### config.mk
export PLATFORM = ihp-sg13g2
export DESIGN_NAME = cpu_sequencer_flat
export DESIGN_NICKNAME = d
export VERILOG_FILES = /design/src/rtl/cpu_ctrl_pkg.sv /design/src/rtl/cpu_sequencer_if.sv /design/src/rtl/cpu_sequencer_ctrl_decode.sv /design/src/rtl/cpu_sequencer.sv /design/src/flat_wrapper.sv
export SDC_FILE = /design/constraint.sdc
export NUM_CORES = 1
export LEC_CHECK = 0
export ABC_AREA = 1
export BUFFER_PORTS_ARGS = -buffer_cell sg13g2_buf_2
export CAP_MARGIN = 25
export CORE_MARGIN = 22
export CORE_UTILIZATION = 56
export DETAILED_ROUTE_END_ITERATION = 10
export PLACE_DENSITY = 0.93
export REMOVE_ABC_BUFFERS = 1
export SETUP_SLACK_MARGIN = 0.15
export SLEW_MARGIN = 20
export SYNTH_ARGS = -nofsm -noshare
export SYNTH_HDL_FRONTEND = slang
export SYNTH_SLANG_ARGS = --single-unit
### constraint.sdc
create_clock -name clk -period 1.8 [get_ports clk]
set_input_delay 0.09 -clock clk [delete_from_list [all_inputs] [get_ports clk]]
set_output_delay 0.09 -clock clk [all_outputs]
set_load 0.005 [all_outputs]
### src/rtl/cpu_ctrl_pkg.sv
// Shared opcode/phase encodings, sequencer state type and the strobe bundle
// used by the cpu_sequencer and its decode sub-module.
package cpu_ctrl_pkg;

  localparam logic [2:0] HLT = 3'd0;
  localparam logic [2:0] SKZ = 3'd1;
  localparam logic [2:0] ADD = 3'd2;
  localparam logic [2:0] AND = 3'd3;
  localparam logic [2:0] XOR = 3'd4;
  localparam logic [2:0] LDA = 3'd5;
  localparam logic [2:0] STO = 3'd6;
  localparam logic [2:0] JMP = 3'd7;

  localparam logic [2:0] INST_ADDR  = 3'd0;
  localparam logic [2:0] INST_FETCH = 3'd1;
  localparam logic [2:0] INST_LOAD  = 3'd2;
  localparam logic [2:0] IDLE       = 3'd3;
  localparam logic [2:0] OP_ADDR    = 3'd4;
  localparam logic [2:0] OP_FETCH   = 3'd5;
  localparam logic [2:0] ALU_OP     = 3'd6;
  localparam logic [2:0] STORE      = 3'd7;

  typedef enum logic [1:0] {RUN, HALTED, STEP_WAIT} seq_state_t;

  typedef struct packed {
    logic sel;
    logic rd;
    logic ld_ir;
    logic inc_pc;
    logic halt;
    logic ld_pc;
    logic data_e;
    logic ld_ac;
    logic wr;
  } strobes_t;

  function automatic logic is_aluop(input logic [2:0] op);
    return op inside {ADD, AND, XOR, LDA};
  endfunction

endpackage

### src/rtl/cpu_sequencer_if.sv
// Control/strobe bundle between the sequencer and its surroundings.
// mem_ready exists only when SEQ_MEM_WAIT_EN is defined.
interface cpu_sequencer_if #(
  parameter int OPCODE_W = 3,
  parameter int CNT_W    = 16
);
  logic                enable;
  logic                step_mode;
  logic                step_req;
  logic                resume;
  logic [OPCODE_W-1:0] opcode;
  logic                zero;
`ifdef SEQ_MEM_WAIT_EN
  logic                mem_ready;
`endif
  logic                sel, rd, ld_ir, inc_pc, halt, ld_pc, data_e, ld_ac, wr;
  logic [2:0]          phase;
  logic                halted;
  logic                illegal;
  logic [CNT_W-1:0]    instr_count;

  modport master (
`ifdef SEQ_MEM_WAIT_EN
    output mem_ready,
`endif
    output enable, step_mode, step_req, resume, opcode, zero,
    input  sel, rd, ld_ir, inc_pc, halt, ld_pc, data_e, ld_ac, wr,
    input  phase, halted, illegal, instr_count
  );

  modport slave (
`ifdef SEQ_MEM_WAIT_EN
    input  mem_ready,
`endif
    input  enable, step_mode, step_req, resume, opcode, zero,
    output sel, rd, ld_ir, inc_pc, halt, ld_pc, data_e, ld_ac, wr,
    output phase, halted, illegal, instr_count
  );
endinterface

### src/rtl/cpu_sequencer_ctrl_decode.sv
// Combinational strobe decode from sequencer state, phase, opcode and zero flag.
module ctrl_decode
  import cpu_ctrl_pkg::*;
(
  input  logic       rst,
  input  seq_state_t state,
  input  logic [2:0] phase,
  input  logic [2:0] op,
  input  logic       op_illegal,
  input  logic       zero,
  output strobes_t   strb
);
  logic alu, is_hlt, is_skz, is_sto, is_jmp;

  assign alu    = is_aluop(op) && !op_illegal;
  assign is_hlt = (op == HLT) && !op_illegal;
  assign is_skz = (op == SKZ) && !op_illegal;
  assign is_sto = (op == STO) && !op_illegal;
  assign is_jmp = (op == JMP) && !op_illegal;

  always_comb begin
    strb = '0;
    if (!rst && state == HALTED) begin
      strb.halt = 1'b1;
    end else if (!rst && state == RUN) begin
      case (phase)
        INST_ADDR:  strb.sel = 1'b1;
        INST_FETCH: begin
          strb.sel = 1'b1;
          strb.rd  = 1'b1;
        end
        INST_LOAD, IDLE: begin
          strb.sel   = 1'b1;
          strb.rd    = 1'b1;
          strb.ld_ir = 1'b1;
        end
        OP_ADDR: begin
          strb.inc_pc = 1'b1;
          strb.halt   = is_hlt || op_illegal;
        end
        OP_FETCH:   strb.rd = alu;
        ALU_OP: begin
          strb.rd     = alu;
          strb.inc_pc = is_skz && zero;
          strb.ld_pc  = is_jmp;
          strb.data_e = is_sto;
        end
        STORE: begin
          strb.rd     = alu;
          strb.ld_ac  = alu;
          strb.ld_pc  = is_jmp;
          strb.data_e = is_sto;
          strb.wr     = is_sto;
        end
      endcase
    end
  end
endmodule

### src/rtl/cpu_sequencer.sv
// Clocked instruction sequencer: phase counter, halt/step FSM, illegal trap,
// retire counter. Define SEQ_MEM_WAIT_EN to enable mem_ready wait states.
module cpu_sequencer
  import cpu_ctrl_pkg::*;
#(
  parameter int OPCODE_W = 3,
  parameter int CNT_W    = 16
) (
  input logic            clk,
  input logic            rst,
  cpu_sequencer_if.slave bus
);
  seq_state_t       state_q, state_d;
  logic [2:0]       phase_q, phase_d;
  logic             illegal_q, illegal_d;
  logic [CNT_W-1:0] count_q, count_d;
  logic [2:0]       op;
  logic             op_illegal;
  logic             stall;
  strobes_t         strb;

  assign op = bus.opcode[2:0];

  generate
    if (OPCODE_W > 3) begin : g_wide_op
      assign op_illegal = |bus.opcode[OPCODE_W-1:3];
    end else begin : g_narrow_op
      assign op_illegal = 1'b0;
    end
  endgenerate

`ifdef SEQ_MEM_WAIT_EN
  logic alu_op;
  assign alu_op = is_aluop(op) && !op_illegal;

  // Memory-touching phases hold until the memory answers.
  always_comb begin
    stall = 1'b0;
    if (state_q == RUN && !bus.mem_ready) begin
      case (phase_q)
        INST_FETCH: stall = 1'b1;
        OP_FETCH:   stall = alu_op;
        STORE:      stall = alu_op || (op == STO && !op_illegal);
        default:    stall = 1'b0;
      endcase
    end
  end
`else
  assign stall = 1'b0;
`endif

  always_ff @(posedge clk) begin
    if (rst) begin
      state_q   <= RUN;
      phase_q   <= INST_ADDR;
      illegal_q <= 1'b0;
      count_q   <= '0;
    end else begin
      state_q   <= state_d;
      phase_q   <= phase_d;
      illegal_q <= illegal_d;
      count_q   <= count_d;
    end
  end

  always_comb begin
    state_d   = state_q;
    phase_d   = phase_q;
    illegal_d = illegal_q;
    count_d   = count_q;
    if (bus.enable) begin
      case (state_q)
        RUN: begin
          if (!stall) begin
            if (phase_q == OP_ADDR && (op == HLT || op_illegal)) begin
              phase_d = OP_FETCH;
              state_d = HALTED;
              if (op_illegal) illegal_d = 1'b1;
            end else begin
              phase_d = phase_q + 3'd1;
              if (phase_q == STORE) begin
                count_d = count_q + 1'b1;
                if (bus.step_mode) state_d = STEP_WAIT;
              end
            end
          end
        end
        HALTED: begin
          if (bus.resume) begin
            phase_d   = INST_ADDR;
            state_d   = RUN;
            illegal_d = 1'b0;
          end
        end
        STEP_WAIT: begin
          // A step request consumes the phase-0 slot, so execution resumes at phase 1.
          if (bus.step_req) begin
            state_d = RUN;
            phase_d = INST_FETCH;
          end else if (!bus.step_mode) begin
            state_d = RUN;
          end
        end
        default: state_d = RUN;
      endcase
    end
  end

  ctrl_decode u_decode (
    .rst       (rst),
    .state     (state_q),
    .phase     (phase_q),
    .op        (op),
    .op_illegal(op_illegal),
    .zero      (bus.zero),
    .strb      (strb)
  );

  assign bus.sel         = strb.sel;
  assign bus.rd          = strb.rd;
  assign bus.ld_ir       = strb.ld_ir;
  assign bus.inc_pc      = strb.inc_pc;
  assign bus.halt        = strb.halt;
  assign bus.ld_pc       = strb.ld_pc;
  assign bus.data_e      = strb.data_e;
  assign bus.ld_ac       = strb.ld_ac;
  assign bus.wr          = strb.wr;
  assign bus.phase       = phase_q;
  assign bus.halted      = (state_q == HALTED);
  assign bus.illegal     = illegal_q;
  assign bus.instr_count = count_q;
endmodule

### src/flat_wrapper.sv
// flat-port wrapper written by rule: the top's interface ports become plain ports
module cpu_sequencer_flat import cpu_ctrl_pkg::*;
#(
  parameter int OPCODE_W = 3,
  parameter int CNT_W    = 16
)
  (clk, rst, bus_enable, bus_step_mode, bus_step_req, bus_resume, bus_opcode, bus_zero, bus_sel, bus_rd, bus_ld_ir, bus_inc_pc, bus_halt, bus_ld_pc, bus_data_e, bus_ld_ac, bus_wr, bus_phase, bus_halted, bus_illegal, bus_instr_count);
  cpu_sequencer_if #(.OPCODE_W(OPCODE_W), .CNT_W(CNT_W)) bus_i ();
  input logic clk;
  input logic rst;
  input wire logic [$bits(bus_i.enable)-1:0] bus_enable;
  input wire logic [$bits(bus_i.step_mode)-1:0] bus_step_mode;
  input wire logic [$bits(bus_i.step_req)-1:0] bus_step_req;
  input wire logic [$bits(bus_i.resume)-1:0] bus_resume;
  input wire logic [$bits(bus_i.opcode)-1:0] bus_opcode;
  input wire logic [$bits(bus_i.zero)-1:0] bus_zero;
  output wire logic [$bits(bus_i.sel)-1:0] bus_sel;
  output wire logic [$bits(bus_i.rd)-1:0] bus_rd;
  output wire logic [$bits(bus_i.ld_ir)-1:0] bus_ld_ir;
  output wire logic [$bits(bus_i.inc_pc)-1:0] bus_inc_pc;
  output wire logic [$bits(bus_i.halt)-1:0] bus_halt;
  output wire logic [$bits(bus_i.ld_pc)-1:0] bus_ld_pc;
  output wire logic [$bits(bus_i.data_e)-1:0] bus_data_e;
  output wire logic [$bits(bus_i.ld_ac)-1:0] bus_ld_ac;
  output wire logic [$bits(bus_i.wr)-1:0] bus_wr;
  output wire logic [$bits(bus_i.phase)-1:0] bus_phase;
  output wire logic [$bits(bus_i.halted)-1:0] bus_halted;
  output wire logic [$bits(bus_i.illegal)-1:0] bus_illegal;
  output wire logic [$bits(bus_i.instr_count)-1:0] bus_instr_count;
  assign bus_i.enable = bus_enable;
  assign bus_i.step_mode = bus_step_mode;
  assign bus_i.step_req = bus_step_req;
  assign bus_i.resume = bus_resume;
  assign bus_i.opcode = bus_opcode;
  assign bus_i.zero = bus_zero;
  assign bus_sel = bus_i.sel;
  assign bus_rd = bus_i.rd;
  assign bus_ld_ir = bus_i.ld_ir;
  assign bus_inc_pc = bus_i.inc_pc;
  assign bus_halt = bus_i.halt;
  assign bus_ld_pc = bus_i.ld_pc;
  assign bus_data_e = bus_i.data_e;
  assign bus_ld_ac = bus_i.ld_ac;
  assign bus_wr = bus_i.wr;
  assign bus_phase = bus_i.phase;
  assign bus_halted = bus_i.halted;
  assign bus_illegal = bus_i.illegal;
  assign bus_instr_count = bus_i.instr_count;
  cpu_sequencer #(.OPCODE_W(OPCODE_W), .CNT_W(CNT_W)) u_core (.clk(clk), .rst(rst), .bus(bus_i));
endmodule
# Word level (Yosys, flattened, before mapping)

Cells that the tools add are included.

Bits in registers: 21
Input bits: 10
Output and inout port bits: 30

Add/subtract/negate cells: 2
Eq/ne operators: 21
Mux-type cells: 22
Bitwise gates (word level): 1
Reduce and logical (&&, ||, !) cells: 18

Operators with widths:

| cell                                                            | number |
|---|---|
| 3-bit == test, second input constant                            | 8 |
| 16-bit by 1-bit adder with 16-bit output, second input constant | 1 |
| 2-bit 2-to-1 mux                                                | 8 |
| 3-bit by 2-bit == test with 1-bit output, second input constant | 4 |
| 3-bit 2-to-1 mux                                                | 3 |
| 9-bit 2-to-1 mux                                                | 1 |
| 3-bit case mux with 3 select lines                              | 1 |
| 4-bit 2-to-1 mux                                                | 2 |
| 4-bit AND reduction                                             | 2 |
| 3-bit by 1-bit == test with 1-bit output, second input constant | 2 |
| 3-bit logical NOT                                               | 2 |
| 2-bit case mux with 3 select lines                              | 1 |
| 3-bit OR reduction                                              | 2 |
| 5-bit AND reduction                                             | 1 |
| 1-bit logical AND                                               | 4 |
| 1-bit 2-to-1 mux                                                | 4 |
| 2-bit != test, second input constant                            | 2 |
| 1-bit case mux with 2 select lines                              | 2 |
| 4-bit nonzero test                                              | 1 |
| 2-bit OR reduction                                              | 2 |
| 4-bit OR reduction                                              | 1 |
| 3-bit by 1-bit adder with 3-bit output, second input constant   | 1 |
| 3-bit by 1-bit != test with 1-bit output, second input constant | 1 |
| 3-bit by 2-bit != test with 1-bit output, second input constant | 1 |
| 7 further kinds                                                 | 7 |

# Depth between registers and ports, before layout

Gate-level depths: netlist (run 1).

Word-level depth: 5
Mapped depth: 10

# Cells and area by module

From an unflattened synthesis (run 1), not the netlist that was laid out.

Cells, all modules: 170
Area total of the unflattened synthesis: 2,248.0 µm²

Modules (own cells, without submodules):

| module        | times used | cells each | area each (µm²) |
|---|---|---|---|
| cpu_sequencer | 1          | 133        | 1,943.2 |
| ctrl_decode   | 1          | 37         | 304.8 |

# Least setup slack after synthesis (run 1)

No wires, ideal clock.

Path type: reg-to-reg
Start point: reg u_core.phase_q[0] (netlist: u_core.bus.phase[0])
End point: reg u_core.count_q[9] (netlist: u_core.bus.instr_count[9])
Setup time: 0.130 ns
Arrival time: 0.940 ns
Data required time: 1.670 ns
Slack: 0.730 ns
Cell stages (with the launch flop): 10
Buffers on the path: 1
Period minus slack after synthesis: 1.070 ns
Cells stage by stage: dfrbpq_1 nand2_2 nor2_1 nand4_1 buf_4 nor2_2 nand2_1 nor2_1 nor2_1 nor3_1

Longest elaborated chain between the ends: 4
Elaborated cells between the ends (all ways): 5
Those cells by class: 2 x eq/ne; 1 x bitwise; 2 x reduce/logical

RTL lines:

| item                                   | RTL line            | RTL |
|---|---|---|
| start, declared                        | cpu_sequencer.sv:14 | `logic [2:0] phase_q, phase_d;` |
| start signal, assigned                 | cpu_sequencer.sv:60 | `phase_q <= phase_d;` |
| 3-bit == test                          | cpu_sequencer.sv:75 | `if (phase_q == OP_ADDR && (op == HLT \|\| op_illegal)) begin` |
| 1-bit logical AND                      | cpu_sequencer.sv:75 |  |
| 1-bit inverter (no source line)        | -                   |  |
| 4-bit AND reduction (no source line) * | -                   |  |
| end signal, assigned                   | cpu_sequencer.sv:62 | `count_q <= count_d;` |
| end, declared                          | cpu_sequencer.sv:16 | `logic [CNT_W-1:0] count_q, count_d;` |

Mark *: on every way between the ends. The rest lies on a longest branch, timed or not.
A chain may end at the register's enable or synchronous reset.

# Worst setup path in the final report (run 1)

Same ends and word-level chain as after synthesis.

==> impl_metrics.ini, run 1 <==
[worst_setup_path]
worstPathRequired_ns = 1.88
start_kind = flip-flop
endpoint_kind = flip-flop
critPathSlowestCell = nand4_1
critPathTopFamily = simple AND/OR/NAND/NOR gates
regToRegSetupSlack_ns = 0.29
critPathMaxStageDelay_ns = 0.40
crit_type = reg2reg
r2r_start = u_core.bus.phase[0]$_SDFFE_PP0P_
r2r_end = u_core.bus.instr_count[9]$_SDFFE_PP0P_
cp_max_fo = 8
cp.arrival_ns = 1.59
crit_chain = nand2_2 > nor2_1 > nand4_1 > nor2_2 > nand2_1 > nor2_1 > nor2_1 > nor3_1
worstRegToRegCells = 8
cpMostUsedCell = nor2_1
crit_buf_inv = 0

[yosys]
netlist_area_mm2 = 0.002170
syn-instance-count = 157
synth_flop_cell = dfrbpq_1
synthDistinctLibCells = 28
netlist_top_cells_area = dfrbpq_1, nor2_1, nor3_1
yosys_warnings = 1
ys_seq_area_share_pct = 47.41
synth_area_leader_cell = dfrbpq_1
synth_common_cells = nor2_1, inv_1, dfrbpq_1, nand2_1, nor3_1
synth.most_common_cell = nor2_1
synth_top_area_share_pct = 47.41
avgSynthCellArea_um2 = 13.82
synth-seq-cells = 21

[floorplan]
die_x_um = 106.3
num_tap_cells = 0
initial_utilization_pct = 57.95
dieArea_mm2 = 0.01129
placementRows = 16
ios = 40
die_h_um = 106.3
core_mm2 = 0.003745

[route]
drt-initial-drc-count = 77
post_drt_via_cell_ratio = 5.335
ant_nets = 0
drc_errors = 0
dr.pass1.iters = 4
wl_per_cell_um = 21.38
routed_wl_mm = 4.726
via_count = 1179

[placed_design]
post_dp_cell_area_mm2 = 0.002636
dp_hpwl_mm = 3.979
pre_cts_slack_ns = 0.3233
placed_cells = 213
place_congestion = 0.5073
numPortBuffers = 38

[timing]
fin_crit_ns = 1.512
tightest_slew_ns = 0.4418
final_max_slew_viol_count = 0
hold_ws_ns = 0.06060
rsz0062_at_grt = no
fin_crit_sh_pct = 84.01
max_clock_freq_mhz = 661.3
setup_viol = 0
hold_viol_final = 0
slew_headroom_pct = 82.38
setup-tns-final_ns = 0
skew_ns = 0.009557
setup_slack_ns = 0.2879
drv_fanout = 0

[clock_network]
cts_root_buf = buf_2
insertion_delay_ns = 0.21
clkSinkCount = 21
clkTransAtPathRegs_ns = 0.07
cts_tree = done
numCtsBuffers = 5
cts_max_level = 2
postCtsSetupBuffers = 0
cts_resized = 0
cts_buffer_depth = 2
cts_hold_buf = 0

[power_and_ir_drop]
leakage_nw = 77.05
sw_frac_of_total_pct = 18.57
power.switching_mw = 0.1664
vdd_ir_drop_max_mv = 2.517
p_int_mw = 0.7298
finalPower_mw = 0.8963
p_comb_share_pct = 9.2
powerDensity_mw_per_mm2 = 332.2
p_seq_share_pct = 72.0
p_clk_share_pct = 18.9

[global_routing]
grt_max_degree = 9
gr-total-overflow = 0
track_usage_pct = 6.265
grt_pass1_wl_mm = 7.380
grt_pass1_vias = 1145
antenna_found_initial = 0

[finish]
nNetsFinal = 230
fin_area_mm2 = 0.002698
post-route-util_pct = 72.04
drive_gt1_share_pct = 23.08
final_cells = 221
diodes = 0
area_growth_pct = 24.33

[run]
cap_violations = 0

[hold_path]
hold_end = u_core.bus.instr_count[5]$_SDFFE_PP0P_
min_from = rst
hold_depth = 2
min_path_type = in2reg

[outcome]
status = completed
[cells in the final DEF (no fill, tap or decap), types with 2 or more instances in the layout]
cell | synthesis | routed
nor2b_1 | 4 | 4
nand2_2 | 2 | 2
and2_1 | 4 | 4
nor2_1 | 27 | 27
buf_2 | 1 | 43
o21ai_1 | 5 | 5
dfrbpq_1 | 21 | 21
tiehi | 1 | 21
nor2b_2 | 2 | 2
nor2_2 | 2 | 2
buf_1 | 2 | 2
xor2_1 | 2 | 2
nand2_1 | 17 | 17
nor3_1 | 15 | 15
nand3_1 | 7 | 7
inv_1 | 22 | 25
nand4_1 | 2 | 2
nor3_2 | 2 | 2
a21oi_1 | 9 | 9
a221oi_1 | 2 | 2
[registers in the layout, indices dropped and copies added, names as in the netlist]
register	cells
u_core.bus.instr_count	16
u_core.bus.phase	3
u_core.state_q	2
[how the worst max path moves through the flow]
stage,cells past startpoint,endpoint,slack [ns],startpoint
after floorplan,8,u_core.bus.instr_count[9]$_SDFFE_PP0P_,0.56,u_core.bus.phase[0]$_SDFFE_PP0P_
after global placement,8,u_core.bus.instr_count[9]$_SDFFE_PP0P_,0.43,u_core.bus.phase[0]$_SDFFE_PP0P_
after detailed placement,8,u_core.bus.instr_count[9]$_SDFFE_PP0P_,0.32,u_core.bus.phase[0]$_SDFFE_PP0P_
after CTS,8,u_core.bus.instr_count[9]$_SDFFE_PP0P_,0.29,u_core.bus.phase[0]$_SDFFE_PP0P_
after global routing,8,u_core.bus.instr_count[9]$_SDFFE_PP0P_,0.15,u_core.bus.phase[0]$_SDFFE_PP0P_
final,8,u_core.bus.instr_count[9]$_SDFFE_PP0P_,0.29,u_core.bus.phase[0]$_SDFFE_PP0P_
[power groups by stage]
stage	Sequential, mW	Clock [mW]	Combinational, mW
after floorplan	0.656	0	0.0458
final	0.645	0.169	0.0821
after global routing	0.644	0.187	0.0924
after detailed placement	0.658	0	0.0807
after CTS	0.645	0.173	0.0810
after global placement	0.657	0	0.0762
[layout make-up]
| class | instances | area, µm² |
|---|---|---|
| timing repair buffer | 40 | 359.3 |
| multi-input combinational | 108 | 968.9 |
| sequential | 21 | 1029 |
| clock inverter | 3 | 16.33 |
| fill | 186 | 1047 |
| tie | 22 | 159.7 |
| clock buffer | 5 | 45.36 |
| inverter | 22 | 119.8 |
[metal layers]
metal / routed length, µm / GRT usage [%]
Metal2: 2805 / 18.61
Metal3: 1677 / 7.735
Metal5: 0 / 0
Metal4: 243 / 0.2664
[cells by family after synthesis]
kind of cell / after synthesis / share of synthesized area [%]
and+or+nand+nor: 88 / 34.87
buffers and inverters: 26 / 7.274
DFF: 21 / 47.41
AOI/OAI and AO/OA: 17 / 7.776
xor gates and xnor gates: 3 / 2.007
other: 2 / 0.6689
No activity file was read; power rests on OpenSTA's default activity.
==> run 2: changes to the inputs <==
CORE_UTILIZATION = 47   (was 56)
PLACE_DENSITY = 0.84   (was 0.93)
clock period = 1.32 ns   (was 1.8 ns; I/O delays follow)
==> run 2 against run 1 <==
Net effect: clock power up 31%; combinational power up 57%; count of clock-buffer cells in the layout unchanged; clock skew about the same; worst hold slack worse by 0.034 ns; critical path type is now reg2out; first-iteration DRC count down 10%.
==> impl_metrics.ini, run 2 (same netlist as run 1, synthesis figures left out) <==
[timing]
rsz0062_at_grt = yes
tightest_slew_ns = 0.2000
drv_fanout = 0
final_max_slew_viol_count = 0
max_clock_freq_mhz = 866.3
fin_crit_ns = 1.154
setup-tns-final_ns = 0
setup_viol = 0
hold_viol_final = 0
skew_ns = 0.009065
slew_headroom_pct = 92.02
fin_crit_sh_pct = 87.45

[worst_setup_path]
regToRegSetupSlack_ns = 0.18
crit_type = reg2out
start_kind = flip-flop
endpoint_kind = output pin
cp_max_fo = 4
worstPathRequired_ns = 1.25
cp.arrival_ns = 1.09

[placed_design]
numPortBuffers = 38
dp_hpwl_mm = 3.572
place_congestion = 0.4851
placed_cells = 215

[finish]
layout_common_cells = buf_2, inv_1, buf_1, nor2_1, tiehi
final_cells = 246
diodes = 0
drive_gt1_share_pct = 32.93
area_growth_pct = 37.04
final_common_cell = buf_2
nNetsFinal = 255
multi_input_area_mm2 = 0.001029
fillers = 232
final-seq-area_mm2 = 0.001051
largest_register_ffs = 16

[clock_network]
cts_buffer_depth = 2
cts_tree = done
clkSinkCount = 21
insertion_delay_ns = 0.19
cts_root_buf = buf_2
numCtsBuffers = 5
clkTransAtPathRegs_ns = 0.07
cts_max_level = 2

[floorplan]
dieArea_mm2 = 0.01253
die_h_um = 112.0
placementRows = 17
core_mm2 = 0.004349
ios = 40
die_x_um = 112.0
initial_utilization_pct = 49.90
num_tap_cells = 0

[power_and_ir_drop]
p_seq_share_pct = 71.6
powerDensity_mw_per_mm2 = 415.0
sw_frac_of_total_pct = 18.29
p_clk_share_pct = 17.9
finalPower_mw = 1.234
power.switching_mw = 0.2257
p_int_mw = 1.008
p_comb_share_pct = 10.5
vdd_ir_drop_max_mv = 3.774
leakage_nw = 98.75

[global_routing]
grt_pass1_wl_mm = 7.164
antenna_found_initial = 0
track_usage_pct = 5.208
gr-total-overflow = 0
grt_pass1_vias = 1178
grt_max_degree = 9

[route]
post_drt_via_cell_ratio = 4.988
routed_wl_mm = 4.759
via_count = 1227
wl_per_cell_um = 19.35
dr.pass1.iters = 4
ant_nets = 0
drt-initial-drc-count = 69
drc_errors = 0

[outcome]
status = completed

[hold_path]
min_path_type = in2reg

[run]
cap_violations = 0
-- run 2: area by class of cell --
type                            instances  share of cell area, %
Clock buffer                            5                  1.525
Clock inverter                          3                 0.5491
Inverter                               22                  4.088
Multi-Input combinational cell        108                  34.59
Sequential cell                        21                  35.33
Tie cell                               22                  5.369
Timing Repair Buffer                   65                  18.55
-- run 2: worst paths after layout --
path / from / to / cells after the start
max: u_core.state_q[1]$_SDFFE_PP0P_ / bus_wr / 7
min: rst / u_core.bus.instr_count[3]$_SDFFE_PP0P_ / 2
max reg2reg: u_core.bus.instr_count[0]$_SDFFE_PP0P_ / u_core.bus.instr_count[15]$_SDFFE_PP0P_ / 9
min reg2reg: u_core.bus.instr_count[15]$_SDFFE_PP0P_ / u_core.bus.instr_count[15]$_SDFFE_PP0P_ / 2
-- run 2: routing by layer --
layer / global-route usage [%] / routed length, µm / vias to the layer above
Metal4: 0 / 158 / 2
Metal1: - / - / 676
Metal2: 14.37 / 2835 / 523
Metal3: 7.381 / 1749 / 26
Metal5: 0 / 17 / -
-- run 2: worst max-delay path: stages, from the launching register on --
cell and delay (ns):
dfrbpq_2 0.22, nor2_2 0.10, nand2_2 0.09, inv_2 0.04, nand3_1 0.11, nor3_2 0.13, and2_1 0.12, buf_2 0.08
-- run 2: stage by stage --
| step | hold slack, ns | setup WS, ns | cell area [µm²] | utilization [%] |
|---|---|---|---|---|
| after detailed placement | 0.2274 | 0.1130 | 2658 | 61.12 |
| final | 0.02682 | 0.1657 | 2974 | 68.38 |
| after global placement | 0.2305 | 0.1380 | 2658 | 61.12 |
| after global routing | 0.005326 | 0.05955 | 2974 | 68.38 |
| after floorplan | 0.1218 | 0.08450 | 2277 | - |
| after CTS | 0.01512 | 0.1209 | 2829 | 65.04 |
-- run 2: power groups by stage --
stage          registers (mW)  clock network, mW  logic [mW]
2_1_floorplan           0.895                  0      0.0624
3_3_place_gp            0.895                  0       0.112
3_5_place_dp            0.895                  0       0.111
4_1_cts                 0.881              0.229       0.113
5_1_grt                 0.882              0.255       0.145
6_report                0.884              0.221       0.129
-- run 2: timing repair --
| item | CTS | global route |
|---|---|---|
| pin swaps | 8 | 22 |
| gates resized for setup | 10 | 18 |
| setup buffers | 12 | 11 |
| hold buffers | 0 | 0 |
| endpoints found under the setup margin | 7 | 25 |
==> run 3: changes to the inputs <==
RECOVER_POWER = 50   (was default)
==> run 3 against run 2 <==
Net effect: combinational power is essentially flat; critical path depth is the same; sequential share of layout area is essentially flat; global-route usage is the same; first-iteration DRC count grew 16%; largest power group unchanged; highest routed layer unchanged.
==> impl_metrics.ini, run 3 (same netlist as run 1, synthesis figures left out) <==
[timing]
setup_viol = 0
tightest_slew_ns = 0.2004
fin_crit_ns = 1.202
setup_slack_ns = 0.1177
final_max_slew_viol_count = 0
setup-tns-final_ns = 0
max_clock_freq_mhz = 831.7
drv_fanout = 0
fin_crit_sh_pct = 91.08
hold_viol_final = 0
slew_headroom_pct = 92.01
skew_ns = 0.008655
rsz0062_at_grt = yes
hold_ws_ns = 0.02762

[floorplan]
placementRows = 17
initial_utilization_pct = 49.90
ios = 40
dieArea_mm2 = 0.01253
die_x_um = 112.0
core_mm2 = 0.004349
die_h_um = 112.0
num_tap_cells = 0

[power_and_ir_drop]
p_seq_share_pct = 71.7
p_clk_share_pct = 17.9
p_comb_share_pct = 10.4
finalPower_mw = 1.228
p_int_mw = 1.005
leakage_nw = 97.72
sw_frac_of_total_pct = 18.17
powerDensity_mw_per_mm2 = 419.1
power.switching_mw = 0.2231
vdd_ir_drop_max_mv = 4.256

[outcome]
status = completed

[worst_setup_path]
cp.arrival_ns = 1.14
start_kind = flip-flop
cp_max_fo = 4
crit_type = reg2out
worstPathRequired_ns = 1.25
regToRegSetupSlack_ns = 0.15
endpoint_kind = output pin

[route]
ant_nets = 0
via_count = 1227
routed_wl_mm = 4.763
drc_errors = 0
post_drt_via_cell_ratio = 4.988
drt-initial-drc-count = 80
wl_per_cell_um = 19.36
dr.pass1.iters = 5

[clock_network]
cts_tree = done
cts_hold_buf = 0
cts_max_level = 2
numCtsBuffers = 5
cts_root_buf = buf_2
insertion_delay_ns = 0.19
clkSinkCount = 21
clkTransAtPathRegs_ns = 0.07
cts_buffer_depth = 2

[global_routing]
gr-total-overflow = 0
grt_pass1_wl_mm = 7.164
antenna_found_initial = 0
track_usage_pct = 5.208
grt_pass1_vias = 1178
grt_max_degree = 9

[finish]
layout_common_cells = buf_1, buf_2, inv_1, nor2_1, tiehi
fin_area_mm2 = 0.002930
area_growth_pct = 35.03
post-route-util_pct = 67.38
final_cells = 246
diodes = 0
drive_gt1_share_pct = 23.98
largest_register_ffs = 16
final_common_cell = buf_1
nNetsFinal = 255

[placed_design]
placed_cells = 215
dp_hpwl_mm = 3.572
place_congestion = 0.4851
post_dp_cell_area_mm2 = 0.002658
numPortBuffers = 38
pre_cts_slack_ns = 0.1130

[hold_path]
min_path_type = in2reg

[run]
cap_violations = 0
[run 3: changes by cell type in the layout (fill, tap and decap cells not counted)]
cell | before | now
nand2_2 | 6 | 5
dfrbpq_2 | 12 | 3
nand2_1 | 13 | 14
nor2_1 | 21 | 22
buf_1 | 24 | 35
dfrbpq_1 | 9 | 18
nor2_2 | 8 | 7
buf_2 | 45 | 34
[run 3: final timing paths]
kind                                                start                                      end  cells after the start
hold / removal                                        rst   u_core.bus.instr_count[3]$_SDFFE_PP0P_                      2
setup reg to reg         u_core.bus.phase[1]$_SDFFE_PP0P_           u_core.state_q[0]$_SDFFE_PP0P_                      9
hold reg to reg   u_core.bus.instr_count[15]$_SDFFE_PP0P_  u_core.bus.instr_count[15]$_SDFFE_PP0P_                      2
setup / recovery           u_core.state_q[1]$_SDFFE_PP0P_                                   bus_wr                      7
[run 3: cell type report]
| class | count | area [µm²] |
|---|---|---|
| inverter | 22 | 121.6 |
| clock inverter | 3 | 16.33 |
| timing repair buffer | 65 | 531.6 |
| multi-input combinational | 108 | 1022 |
| fill | 246 | 1419 |
| sequential | 21 | 1034 |
| tie | 22 | 159.7 |
| clock buffer | 5 | 45.36 |
[run 3: layer usage]
metal | GRT usage (%) | wire length, µm | vias up
Metal1 | - | - | 674
Metal5 | 0 | 32 | -
Metal4 | 0 | 156 | 3
Metal3 | 7.381 | 1723 | 27
Metal2 | 14.37 | 2850 | 523
[run 3: what timing repair did]
action / in CTS / in global routing
pin swaps: 8 / 22
gates resized for setup: 10 / 18
setup buffers: 12 / 11
gates cloned: 0 / 0
setup endpoints to repair: 7 / 25
[run 3: power by group through the flow]
stage	sequential [mW]	clock, mW	combinational (mW)
after detailed placement	0.895	0	0.111
final	0.881	0.219	0.128
after CTS	0.881	0.229	0.113
after floorplan	0.895	0	0.0624
after global placement	0.895	0	0.112
after global routing	0.879	0.255	0.143
[run 3: critical path, stage by stage, from the launching register on]
cell and delay (ns):
dfrbpq_2 0.21, nor2_2 0.09, nand2_1 0.14, inv_2 0.06, nand3_1 0.11, nor3_2 0.13
and2_1 0.12, buf_2 0.08
